[config.mk]
export PLATFORM = ihp-sg13g2
export DESIGN_NAME = viterbi_decoder
export DESIGN_NICKNAME = d
export VERILOG_FILES = /design/src/rtl/viterbi_pkg.sv /design/src/rtl/viterbi_acs.sv /design/src/rtl/viterbi_decoder.sv
export SDC_FILE = /design/constraint.sdc
export NUM_CORES = 1
export LEC_CHECK = 0
export BUFFER_PORTS_ARGS = -buffer_cell sg13g2_buf_2
export CAP_MARGIN = 5
export CORE_AREA = 18 18 362 399
export CTS_CLUSTER_DIAMETER = 100
export CTS_CLUSTER_SIZE = 6
export DETAILED_ROUTE_END_ITERATION = 10
export DIE_AREA = 0 0 380 417
export PLACE_DENSITY = 0.36
export SYNTH_ARGS = -nofsm -noshare
export SYNTH_HDL_FRONTEND = slang
export SYNTH_HIERARCHICAL = 1
export SYNTH_SLANG_ARGS = --single-unit
[constraint.sdc]
create_clock -name clk -period 12.6 [get_ports clk]
set_input_delay 1.26 -clock clk [delete_from_list [all_inputs] [get_ports clk]]
set_output_delay 1.26 -clock clk [all_outputs]
set_load 0.1 [all_outputs]
[src/rtl/viterbi_pkg.sv]
// Shared constants and trellis helpers for the rate-1/2, K=4 hard-decision Viterbi decoder.
package viterbi_pkg;

    localparam int NUM_STATES = 8;
    localparam int K          = 4;
    localparam logic [3:0] G1 = 4'b1111;
    localparam logic [3:0] G0 = 4'b1101;

    // Encoder register is {in, s2, s1, s0}; each generator taps it MSB-first.
    function automatic logic [1:0] exp_sym(input logic [2:0] pred_state, input logic in_bit);
        logic [3:0] reg_v;
        reg_v = {in_bit, pred_state};
        return {^(reg_v & G1), ^(reg_v & G0)};
    endfunction

    function automatic logic [1:0] hamming2(input logic [1:0] a, input logic [1:0] b);
        logic [1:0] d;
        d = a ^ b;
        return {1'b0, d[1]} + {1'b0, d[0]};
    endfunction

endpackage

[src/rtl/viterbi_acs.sv]
// Add-compare-select for one trellis state; ties resolve to predecessor A.
module viterbi_acs
    import viterbi_pkg::*;
#(
    parameter int MW = 6
) (
    input  logic [MW-1:0] pm_a,
    input  logic [MW-1:0] pm_b,
    input  logic [1:0]    bm_a,
    input  logic [1:0]    bm_b,
    output logic [MW-1:0] pm_new,
    output logic          dec
);

    logic [MW:0]   sum_a_s;
    logic [MW:0]   sum_b_s;
    logic [MW-1:0] cand_a_s;
    logic [MW-1:0] cand_b_s;

    assign sum_a_s = {1'b0, pm_a} + {{(MW-1){1'b0}}, bm_a};
    assign sum_b_s = {1'b0, pm_b} + {{(MW-1){1'b0}}, bm_b};

    // Saturate both candidates so unreachable states never wrap into small metrics.
    always_comb begin
        cand_a_s = sum_a_s[MW-1:0];
        cand_b_s = sum_b_s[MW-1:0];
        if (sum_a_s[MW]) begin
            cand_a_s = {MW{1'b1}};
        end else begin
            cand_a_s = sum_a_s[MW-1:0];
        end
        if (sum_b_s[MW]) begin
            cand_b_s = {MW{1'b1}};
        end else begin
            cand_b_s = sum_b_s[MW-1:0];
        end
    end

    // Strict less-than so an equal pair keeps predecessor A.
    always_comb begin
        dec    = 1'b0;
        pm_new = cand_a_s;
        if (cand_b_s < cand_a_s) begin
            dec    = 1'b1;
            pm_new = cand_b_s;
        end else begin
            dec    = 1'b0;
            pm_new = cand_a_s;
        end
    end

endmodule

[src/rtl/viterbi_decoder.sv]
// 8-state register-exchange Viterbi decoder: one ACS step per accepted symbol, one bit out after TB_DEPTH-1 symbols.
module viterbi_decoder
    import viterbi_pkg::*;
#(
    parameter int TB_DEPTH = 16,
    parameter int MW       = 6
) (
    input  logic       clk,
    input  logic       reset,
    input  logic       in_valid,
    input  logic [1:0] in_sym,
    output logic       out_valid,
    output logic       out_bit
);

    localparam int CW = $clog2(TB_DEPTH);
    localparam logic [CW-1:0] CNT_MAX = CW'(TB_DEPTH - 1);

    logic [MW-1:0]       pm_r        [NUM_STATES];
    logic [TB_DEPTH-1:0] surv_r      [NUM_STATES];
    logic [MW-1:0]       pm_new_s    [NUM_STATES];
    logic [TB_DEPTH-1:0] surv_next_s [NUM_STATES];
    logic [NUM_STATES-1:0] dec_s;
    logic [NUM_STATES-1:0] surv_msb_unused_s;
    logic [CW-1:0]       cnt_r;
    logic [MW-1:0]       min_s;
    logic [2:0]          best_s;

    for (genvar g = 0; g < NUM_STATES; g++) begin : g_state
        localparam logic [2:0] ST = 3'(g);
        localparam logic [2:0] PA = {ST[1:0], 1'b0};
        localparam logic [2:0] PB = {ST[1:0], 1'b1};

        logic [1:0] bm_a_s;
        logic [1:0] bm_b_s;

        assign bm_a_s = hamming2(in_sym, exp_sym(PA, ST[2]));
        assign bm_b_s = hamming2(in_sym, exp_sym(PB, ST[2]));

        viterbi_acs #(.MW(MW)) u_acs (
            .pm_a   (pm_r[PA]),
            .pm_b   (pm_r[PB]),
            .bm_a   (bm_a_s),
            .bm_b   (bm_b_s),
            .pm_new (pm_new_s[g]),
            .dec    (dec_s[g])
        );

        // The oldest bit of each stored survivor is shifted out; only the new survivors feed the output.
        assign surv_next_s[g] = {(dec_s[g] ? surv_r[PB][TB_DEPTH-2:0] : surv_r[PA][TB_DEPTH-2:0]), ST[2]};
        assign surv_msb_unused_s[g] = surv_r[g][TB_DEPTH-1];
    end

    // Minimum new metric and its lowest-index state, shared by normalisation and the output decision.
    always_comb begin
        min_s  = pm_new_s[0];
        best_s = 3'd0;
        for (int i = 1; i < NUM_STATES; i++) begin
            if (pm_new_s[i] < min_s) begin
                min_s  = pm_new_s[i];
                best_s = 3'(i);
            end else begin
                min_s  = min_s;
                best_s = best_s;
            end
        end
    end

    // Metric, survivor, counter and output registers.
    always_ff @(posedge clk) begin
        if (!reset) begin
            for (int i = 0; i < NUM_STATES; i++) begin
                pm_r[i]   <= (i == 0) ? {MW{1'b0}} : {MW{1'b1}};
                surv_r[i] <= {TB_DEPTH{1'b0}};
            end
            cnt_r     <= {CW{1'b0}};
            out_valid <= 1'b0;
            out_bit   <= 1'b0;
        end else if (in_valid) begin
            for (int i = 0; i < NUM_STATES; i++) begin
                pm_r[i]   <= pm_new_s[i] - min_s;
                surv_r[i] <= surv_next_s[i];
            end
            if (cnt_r == CNT_MAX) begin
                cnt_r     <= cnt_r;
                out_valid <= 1'b1;
                out_bit   <= surv_next_s[best_s][TB_DEPTH-1];
            end else begin
                cnt_r     <= cnt_r + CW'(1);
                out_valid <= 1'b0;
                out_bit   <= out_bit;
            end
        end else begin
            out_valid <= 1'b0;
        end
    end

endmodule

# [Word level (Yosys, flattened, before mapping)]
# Memory sizes are Yosys's and may differ from the RTL's.
# Cells that the tools add are included.
[word_totals] regBits=6 ramBits=176 output_inout_bits=2 mem_count=2
[op_classes] add_sub_neg=29 magnitude_cmp=16 eq_ne=1 muxes=78 bitwise_logic=21 reduce_logical=3
[mem_list] name="surv_r" words=8 word_bits=16 rd=8 rd_clocked_by_memory_dff=0 write_ports=8 line_no="viterbi_decoder.sv:20" text="logic [TB_DEPTH-1:0] surv_r [NUM_STATES];"
[mem_list] name="pm_r" words=8 word_bits=6 rd=8 rd_clocked_by_memory_dff=0 write_ports=8 line_no="viterbi_decoder.sv:19" text="logic [MW-1:0] pm_r [NUM_STATES];"
[ops] operator="$mux W6" count=39
[ops] operator="$mux W16" count=10
[ops] operator="$mux W15" count=8
[ops] operator="$add A6 B2 Y7" count=16
[ops] operator="$lt A6 B6 Y1" count=15
[ops] operator="$bmux W16 S3" count=1
[ops] operator="$sub A6 B6 Y6" count=8
[ops] operator="$or A1 B1 Y1" count=16
[ops] operator="$mux W1" count=14
[ops] operator="$mux W3" count=4
[ops] operator="$add A1 B1 Y2" count=4
[ops] operator="$reduce_and A2 Y1" count=3
[ops] operator="$add A4 B1 Y4 const B" count=1
[ops] operator="$eq A4 B4 Y1 const B" count=1
[ops] operator="$ge A4 B4 Y1 const B" count=1
[ops] operator="$mux W2" count=2
[ops] operator="$not A3 Y4" count=1
[ops] operator="$not A1 Y1" count=3
[ops] operator="$not A2 Y2" count=1

# [Longest topological paths before layout]
# Gate-level depths: netlist of run 1.
[depth] ltp_word=24 ltp_mapped=49

# [By module]
# The synthesis of run 1 kept the hierarchy.
[by_module_without_submodules] mod="viterbi_decoder" instances=1 cells_per_inst=1527 area_per_inst_um2=21501.3
[by_module_without_submodules] mod="viterbi_acs" instances=8 cells_per_inst=129 area_per_inst_um2=1346.0

# [Least setup slack after synthesis of run 1]
# OpenSTA, ideal clock, no wires.
[synth_path] kind="input -> register" from="in in_sym[1]" to="mem pm_r[6][4], in the netlist pm_r[1][16]" setup_time_ps=135 arrival_ps=9451 required_ps=12465 setup_slack_ps=3014 cell_stages=46 path_cell_list="nor2b_1 -> nor2_1 -> inv_1 -> and3_1 -> o21ai_1 -> mux2_1 -> a22oi_1 -> a221oi_1 -> a221oi_1 -> o21ai_1 -> mux2_1 -> buf_8 -> nand2b_2 -> a221oi_1 -> or3_1 -> buf_8 -> nor2_1 -> a221oi_1 -> (+10 left out) -> nand4_1 -> buf_4 -> mux2_2 -> or4_1 -> a221oi_1 -> a21oi_1 -> a221oi_1 -> and4_1 -> nor4_2 -> or4_1 -> buf_8 -> mux2_1 -> buf_4 -> buf_8 -> a21oi_1 -> o21ai_1 -> and4_1 -> a221oi_1"
[synth_lines] element="from (decl)" line_no="viterbi_decoder.sv:11" text="input logic [1:0] in_sym,"
[synth_lines] element="to (decl)" line_no="viterbi_decoder.sv:19"

==> results of run 1 <==
-- through the flow --
step | hold WS [ns] | cells | power, mW
floorplan | 0.2643 | 2721 | 2.824
global placement | 0.2774 | 2793 | 3.468
detailed placement | 0.2820 | 2793 | 3.468
CTS | 0.2883 | 2845 | 4.277
global route | 0.2974 | 2845 | 4.584
finish | 0.2877 | 2845 | 4.240
-- critical path: cells and delay by family --
| kind | cells | cell delay [ns] |
|---|---|---|
| AO/OA/AOI/OAI | 15 | 2.53 |
| AND/OR/NAND/NOR | 14 | 2.90 |
| XOR/XNOR | 2 | 0.27 |
| multiplexers | 3 | 0.75 |
| buffers and inverters | 12 | 2.28 |
-- routing by layer --
layer   GRT usage  vias to the layer above  part of all wire
Metal5          0                        -           0.00024
Metal4  0.0003970                        2             0.024
Metal3     0.1131                      330              0.43
Metal2     0.1824                     8704              0.55
Metal1          -                     9512                 -
-- flip-flops by register name, summed over array words and instances, names as in the netlist --
signal,flops
surv_r,109
pm_r,48
cnt_r,4
out_bit,1
out_valid,1
-- cell type report --
cell class / count / area (um^2) / share of cell area
clock buffer: 49 / 2223 / 0.06223
sequential: 163 / 7985 / 0.2236
timing repair buffer: 232 / 1695 / 0.04744
clock inverter: 3 / 16.33 / 0.0004572
inverter: 167 / 909.0 / 0.02545
tie: 163 / 1183 / 0.03312
multi-input combinational: 2068 / 21710 / 0.6077
-- logic make-up after synthesis --
family                    count (synthesis)  synth area share
muxes                                   212            0.1202
other                                     1         0.0002249
DFF                                     163            0.2475
AOI/OAI and AO/OA                       530            0.1723
buffers and inverters                   327           0.07973
xor gates and xnor gates                 92           0.04138
and+or+nand+nor                        1234            0.3388
-- final timing paths --
check                               from                          end  depth (start not counted)
max                            in_sym[1]     pm_r[0][5]$_SDFFCE_PN0P_                         46
min          surv_r[0][34]$_SDFFCE_PN0P_  surv_r[0][34]$_SDFFCE_PN0P_                          1
max reg2reg    pm_r[0][23]$_SDFFCE_PN1P_     pm_r[0][5]$_SDFFCE_PN0P_                         39
min reg2reg  surv_r[0][34]$_SDFFCE_PN0P_  surv_r[0][34]$_SDFFCE_PN0P_                          1
-- placed cells by master, fill, tap and decap left out, types with 54 or more instances in the layout --
cell type | netlist | final
nand2_1 | 198 | 198
xnor2_1 | 88 | 88
inv_1 | 167 | 170
o21ai_1 | 164 | 164
a22oi_1 | 87 | 87
and2_1 | 82 | 82
dfrbpq_1 | 163 | 163
buf_1 | 112 | 226
mux2_1 | 195 | 195
tiehi | 1 | 163
nor2b_1 | 69 | 69
nand2b_1 | 65 | 65
nand4_1 | 99 | 99
a221oi_1 | 54 | 54
nand3_1 | 78 | 78
nor2_1 | 373 | 373
a21o_1 | 76 | 76
a21oi_1 | 144 | 144
nor3_1 | 133 | 133
-- report_power, final --
group / total [mW] / switching (mW) / internal, mW
Combinational: 2.59 / 1.56 / 1.03
Sequential: 0.863 / 0.0617 / 0.801
Clock: 0.790 / 0.221 / 0.564
==> flow_summary.json, run 1 <==
{
  "status": "finished, violations left",
  "violations": "fanout limit",
  "cts_buffer_depth": 3,
  "num_rows": 100,
  "tightest_slew_ns": 0.7811,
  "ys_ff_latch": 163,
  "clock-sinks": 163,
  "track_usage": 0.07234,
  "synth_area_leader_cell": "dfrbpq_1",
  "nets": 2849,
  "yosys_warnings": 11,
  "numCtsBuffers": 49,
  "layout-drive-gt1-share": 0.03972,
  "pwr_density_cell_nw_per_um2": 118.7,
  "yosysMostFrequentCell": "nor2_1",
  "wl_metal4_mm": 2.127,
  "crit_path_frequent_cell": "buf_1",
  "routed_wl_mm": 87.45,
  "dpl.hpwl_mm": 71.18,
  "fill_cells": 9155,
  "cts_hold_repair.buffers": 0,
  "fin_crit_sh": 0.7807,
  "placed_area_um2": 33480,
  "fin_worst_skew_ns": 0.02238,
  "cts_setup_buffers": 0,
  "timing.setup.tns_ns": 0,
  "post-route-drc-count": 0,
  "drv_fanout": 1,
  "start_util": 0.2484,
  "clk_pin_slew_ns": 0.02,
  "htreeDepth": 5,
  "via_per_inst": 6.520,
  "synthCells": 2559,
  "ir_worst_vdd_v": 0.001917,
  "postLayoutSetupSlackWorst_ns": 2.763,
  "fmax_mhz": 101.7,
  "cp_slowest_cell": "nor2_1",
  "crit_path_end_kind": "flip-flop",
  "hold_path_class": "flip-flop to flip-flop",
  "syn_area_per_cell_um2": 12.61,
  "grt_pass1_wl_mm": 133.1,
  "yosys-top-cells-count": "373 x nor2_1, 198 x nand2_1, 195 x mux2_1",
  "finalInstanceArea_um2": 35720,
  "p_leak_nw": 5996,
  "portBuffers": 6,
  "dieArea_um2": 158500,
  "r2r_setup_slack_ns": 4.24,
  "cp_slowest_stage_delay_ns": 0.40,
  "period_needed_ns": 9.837,
  "post_drt_wl_per_cell_um": 30.74,
  "cts_tree": "built",
  "fp.dieW_um": 380,
  "utilization": 0.2749,
  "die_h_um": 417,
  "cp.arrival_ns": 10.04,
  "grt_max_degree": 17,
  "diodes": 0,
  "drtIter0Drc": 853,
  "gp_congestion": 0.4598,
  "grt_pass1_vias": 18560,
  "yosysUniqueCellTypes": 38,
  "synth.area.top_cells": "dfrbpq_1 25%, mux2_1 11%, nor2_1 8.4%",
  "wl_metal2_mm": 47.72,
  "syn_to_final_growth_pct": 10.68,
  "vias": 18550,
  "io_pins": 7,
  "seq_area_frac_synth": 0.2475,
  "rsz0062_at_grt": "no",
  "antenna_left": 0,
  "maxCapViolations": 0,
  "syn_area_um2": 32270,
  "dr.pass1.iters": 5,
  "worst_slew_margin_rel": 0.6885,
  "synth_top_area_frac": 0.2475,
  "dp_slack_ns": 2.431,
  "antenna_found_initial": 1,
  "clk_latency_ns": 0.32,
  "setup_viol": 0,
  "path_max_fanout": 8,
  "clock-root-buffer": "buf_16",
  "cts_resized": 0,
  "worst-setup-path-type": "primary input to flip-flop",
  "coreArea_um2": 129900,
  "cp-start-kind": "primary input",
  "drv_slew": 0,
  "finalHoldViolCount": 0,
  "synth_ff_type": "dfrbpq_1",
  "taps": 0,
  "worst_ep_required_time_ns": 12.80,
  "metal3_length_mm": 37.59,
  "overflow": 0
}
Power figures use the tool's default switching activity.
==> inputs of run 2 (changes only) <==
- clock period: 12.6 -> 10 ns (I/O delays scaled with it)
==> run 2 against run 1 <==
Effect of this change: the run still ends with fanout limit unresolved; via count down 1.3%; final area about the same; die area did not move; largest cell class unchanged; highest routed layer is now Metal4.
==> flow_summary.json, run 2 (synthesized netlist as in run 1, its figures left out) <==
{
  "die_h_um": 417,
  "grt_pass1_vias": 18330,
  "coreArea_um2": 129900,
  "drtIter0Drc": 931,
  "portBuffers": 6,
  "start_util": 0.2484,
  "power_mw": 5.329,
  "fp.dieW_um": 380,
  "post-route-drc-count": 0,
  "crit_path_end_kind": "flip-flop",
  "wl_metal2_mm": 46.99,
  "fin_worst_skew_ns": 0.02169,
  "cp_slowest_cell": "a221oi_1",
  "finalInstanceArea_um2": 35720,
  "worst-setup-path-type": "primary input to flip-flop",
  "cts_buffer_depth": 3,
  "diodes": 0,
  "fmax_mhz": 106.5,
  "drv_fanout": 1,
  "dpl.hpwl_mm": 70.03,
  "nets": 2846,
  "drv_slew": 0,
  "vias": 18310,
  "dr.pass1.iters": 4,
  "cts_hold_repair.buffers": 0,
  "largest_registers": "surv_r: 109 flops, pm_r: 48 flops, cnt_r: 4 flops",
  "ir_worst_vdd_v": 0.005511,
  "syn_to_final_growth_pct": 10.67,
  "status": "finished, violations left",
  "grt_max_degree": 17,
  "ff2ff_path_depth": 38,
  "p_clk_frac": 0.186,
  "routed_wl_mm": 85.51,
  "antenna_found_initial": 1,
  "period_needed_ns": 9.387,
  "clock-root-buffer": "buf_16",
  "cp-start-kind": "primary input",
  "largest_reg_flops": 109,
  "holdWs_ns": 0.2841,
  "r2r_setup_slack_ns": 1.99,
  "power.switching_mw": 2.297,
  "dieArea_um2": 158500,
  "post_drt_wl_per_cell_um": 30.09,
  "intPower_mw": 3.026,
  "timing.setup.tns_ns": 0,
  "r2r-end": "pm_r[1][11]$_SDFFCE_PN1P_",
  "overflow": 0,
  "htreeDepth": 5,
  "pwr_density_cell_nw_per_um2": 149.2,
  "power_frac_seq": 0.204,
  "tightest_slew_ns": 0.7294,
  "hold_path_class": "flip-flop to flip-flop",
  "metal3_length_mm": 36.63,
  "num_rows": 100,
  "reg2reg_from": "pm_r[1][7]$_SDFFCE_PN1P_",
  "via_per_inst": 6.444,
  "violations": "fanout limit",
  "hold_path_end": "surv_r[0][34]$_SDFFCE_PN0P_",
  "cp.arrival_ns": 9.55,
  "clk_latency_ns": 0.31,
  "cts_setup_buffers": 0,
  "path_max_fanout": 8,
  "placed_area_um2": 33480,
  "fin_crit_sh": 0.9387,
  "crit_path_frequent_cell": "a221oi_1",
  "antenna_left": 0,
  "maxCapViolations": 0,
  "dp_slack_ns": 0.3897,
  "p_leak_nw": 5983,
  "cp_slowest_stage_delay_ns": 0.36,
  "clock-sinks": 163,
  "wl_metal4_mm": 1.881,
  "worst_ep_required_time_ns": 10.16,
  "layout_commonest_cell": "nor2_1",
  "comb_power_share": 0.610,
  "cts_resized": 0,
  "finalHoldViolCount": 0,
  "layout-drive-gt1-share": 0.04082,
  "clk_pin_slew_ns": 0.02,
  "hold_start": "surv_r[0][34]$_SDFFCE_PN0P_",
  "layout_common_cells": "373 x nor2_1, 220 x buf_1, 198 x nand2_1, 195 x mux2_1, 170 x inv_1",
  "setup_viol": 0,
  "io_pins": 7,
  "worst_slew_margin_rel": 0.7091,
  "numCtsBuffers": 49,
  "cts_tree": "built",
  "gp_congestion": 0.4497,
  "postLayoutSetupSlackWorst_ns": 0.6130,
  "taps": 0,
  "grt_pass1_wl_mm": 129.6,
  "holdPathStages": 1,
  "switching_share": 0.4311,
  "top_register": "surv_r",
  "track_usage": 0.07040,
  "rsz0062_at_grt": "no"
}
run 2: changes by cell type in the layout (fill, tap and decap cells not counted), sizes merged:
cell,before,now
buf,281,278
run 2: how the worst max path moves through the flow:
stage | start | end | slack (ns) | depth (start not counted)
final | in_sym[1] | pm_r[1][11]$_SDFFCE_PN1P_ | 0.61 | 43
after global routing | in_sym[1] | pm_r[0][16]$_SDFFCE_PN1P_ | 0.06 | 43
after CTS | in_sym[1] | pm_r[0][16]$_SDFFCE_PN1P_ | 0.73 | 43
after detailed placement | in_sym[1] | pm_r[0][16]$_SDFFCE_PN1P_ | 0.39 | 43
after global placement | in_sym[1] | pm_r[0][16]$_SDFFCE_PN1P_ | 0.56 | 43
after floorplan | in_sym[1] | pm_r[1][16]$_SDFFCE_PN1P_ | 0.67 | 46
run 2: stage by stage:
step / instances / util
after floorplan: 2721 / -
after global placement: 2790 / 0.2577
after detailed placement: 2790 / 0.2577
after CTS: 2842 / 0.2749
after global routing: 2842 / 0.2749
final: 2842 / 0.2749
run 2: layer usage:
metal / track usage / up-vias / share of wire
Metal1: - / 9518 / -
Metal2: 0.1769 / 8501 / 0.55
Metal3: 0.1102 / 294 / 0.43
Metal4: 0.0009263 / 0 / 0.022
Metal5: 0 / - / 0
run 2: final cells by class:
cell class	instances	area (um^2)
clock inverter	3	16.33
sequential	163	7985
multi-input combinational	2068	21710
tie	163	1183
clock buffer	49	2223
inverter	167	909.0
fill	9209	94190
timing repair buffer	229	1693
run 2: power groups by stage:
stage,registers [mW],logic (mW),clock network (mW)
6_report,1.09,3.25,0.991
5_1_grt,1.10,3.62,1.04
4_1_cts,1.09,3.28,1.00
3_5_place_dp,1.09,3.27,0
3_3_place_gp,1.09,3.28,0
2_1_floorplan,1.10,2.46,0
run 2: critical path, delay by kind of cell:
family / cells / cell delay (ns)
buf+inv: 9 / 1.87
simple gates: 15 / 2.72
compound gates: 15 / 3.02
mux: 4 / 0.91
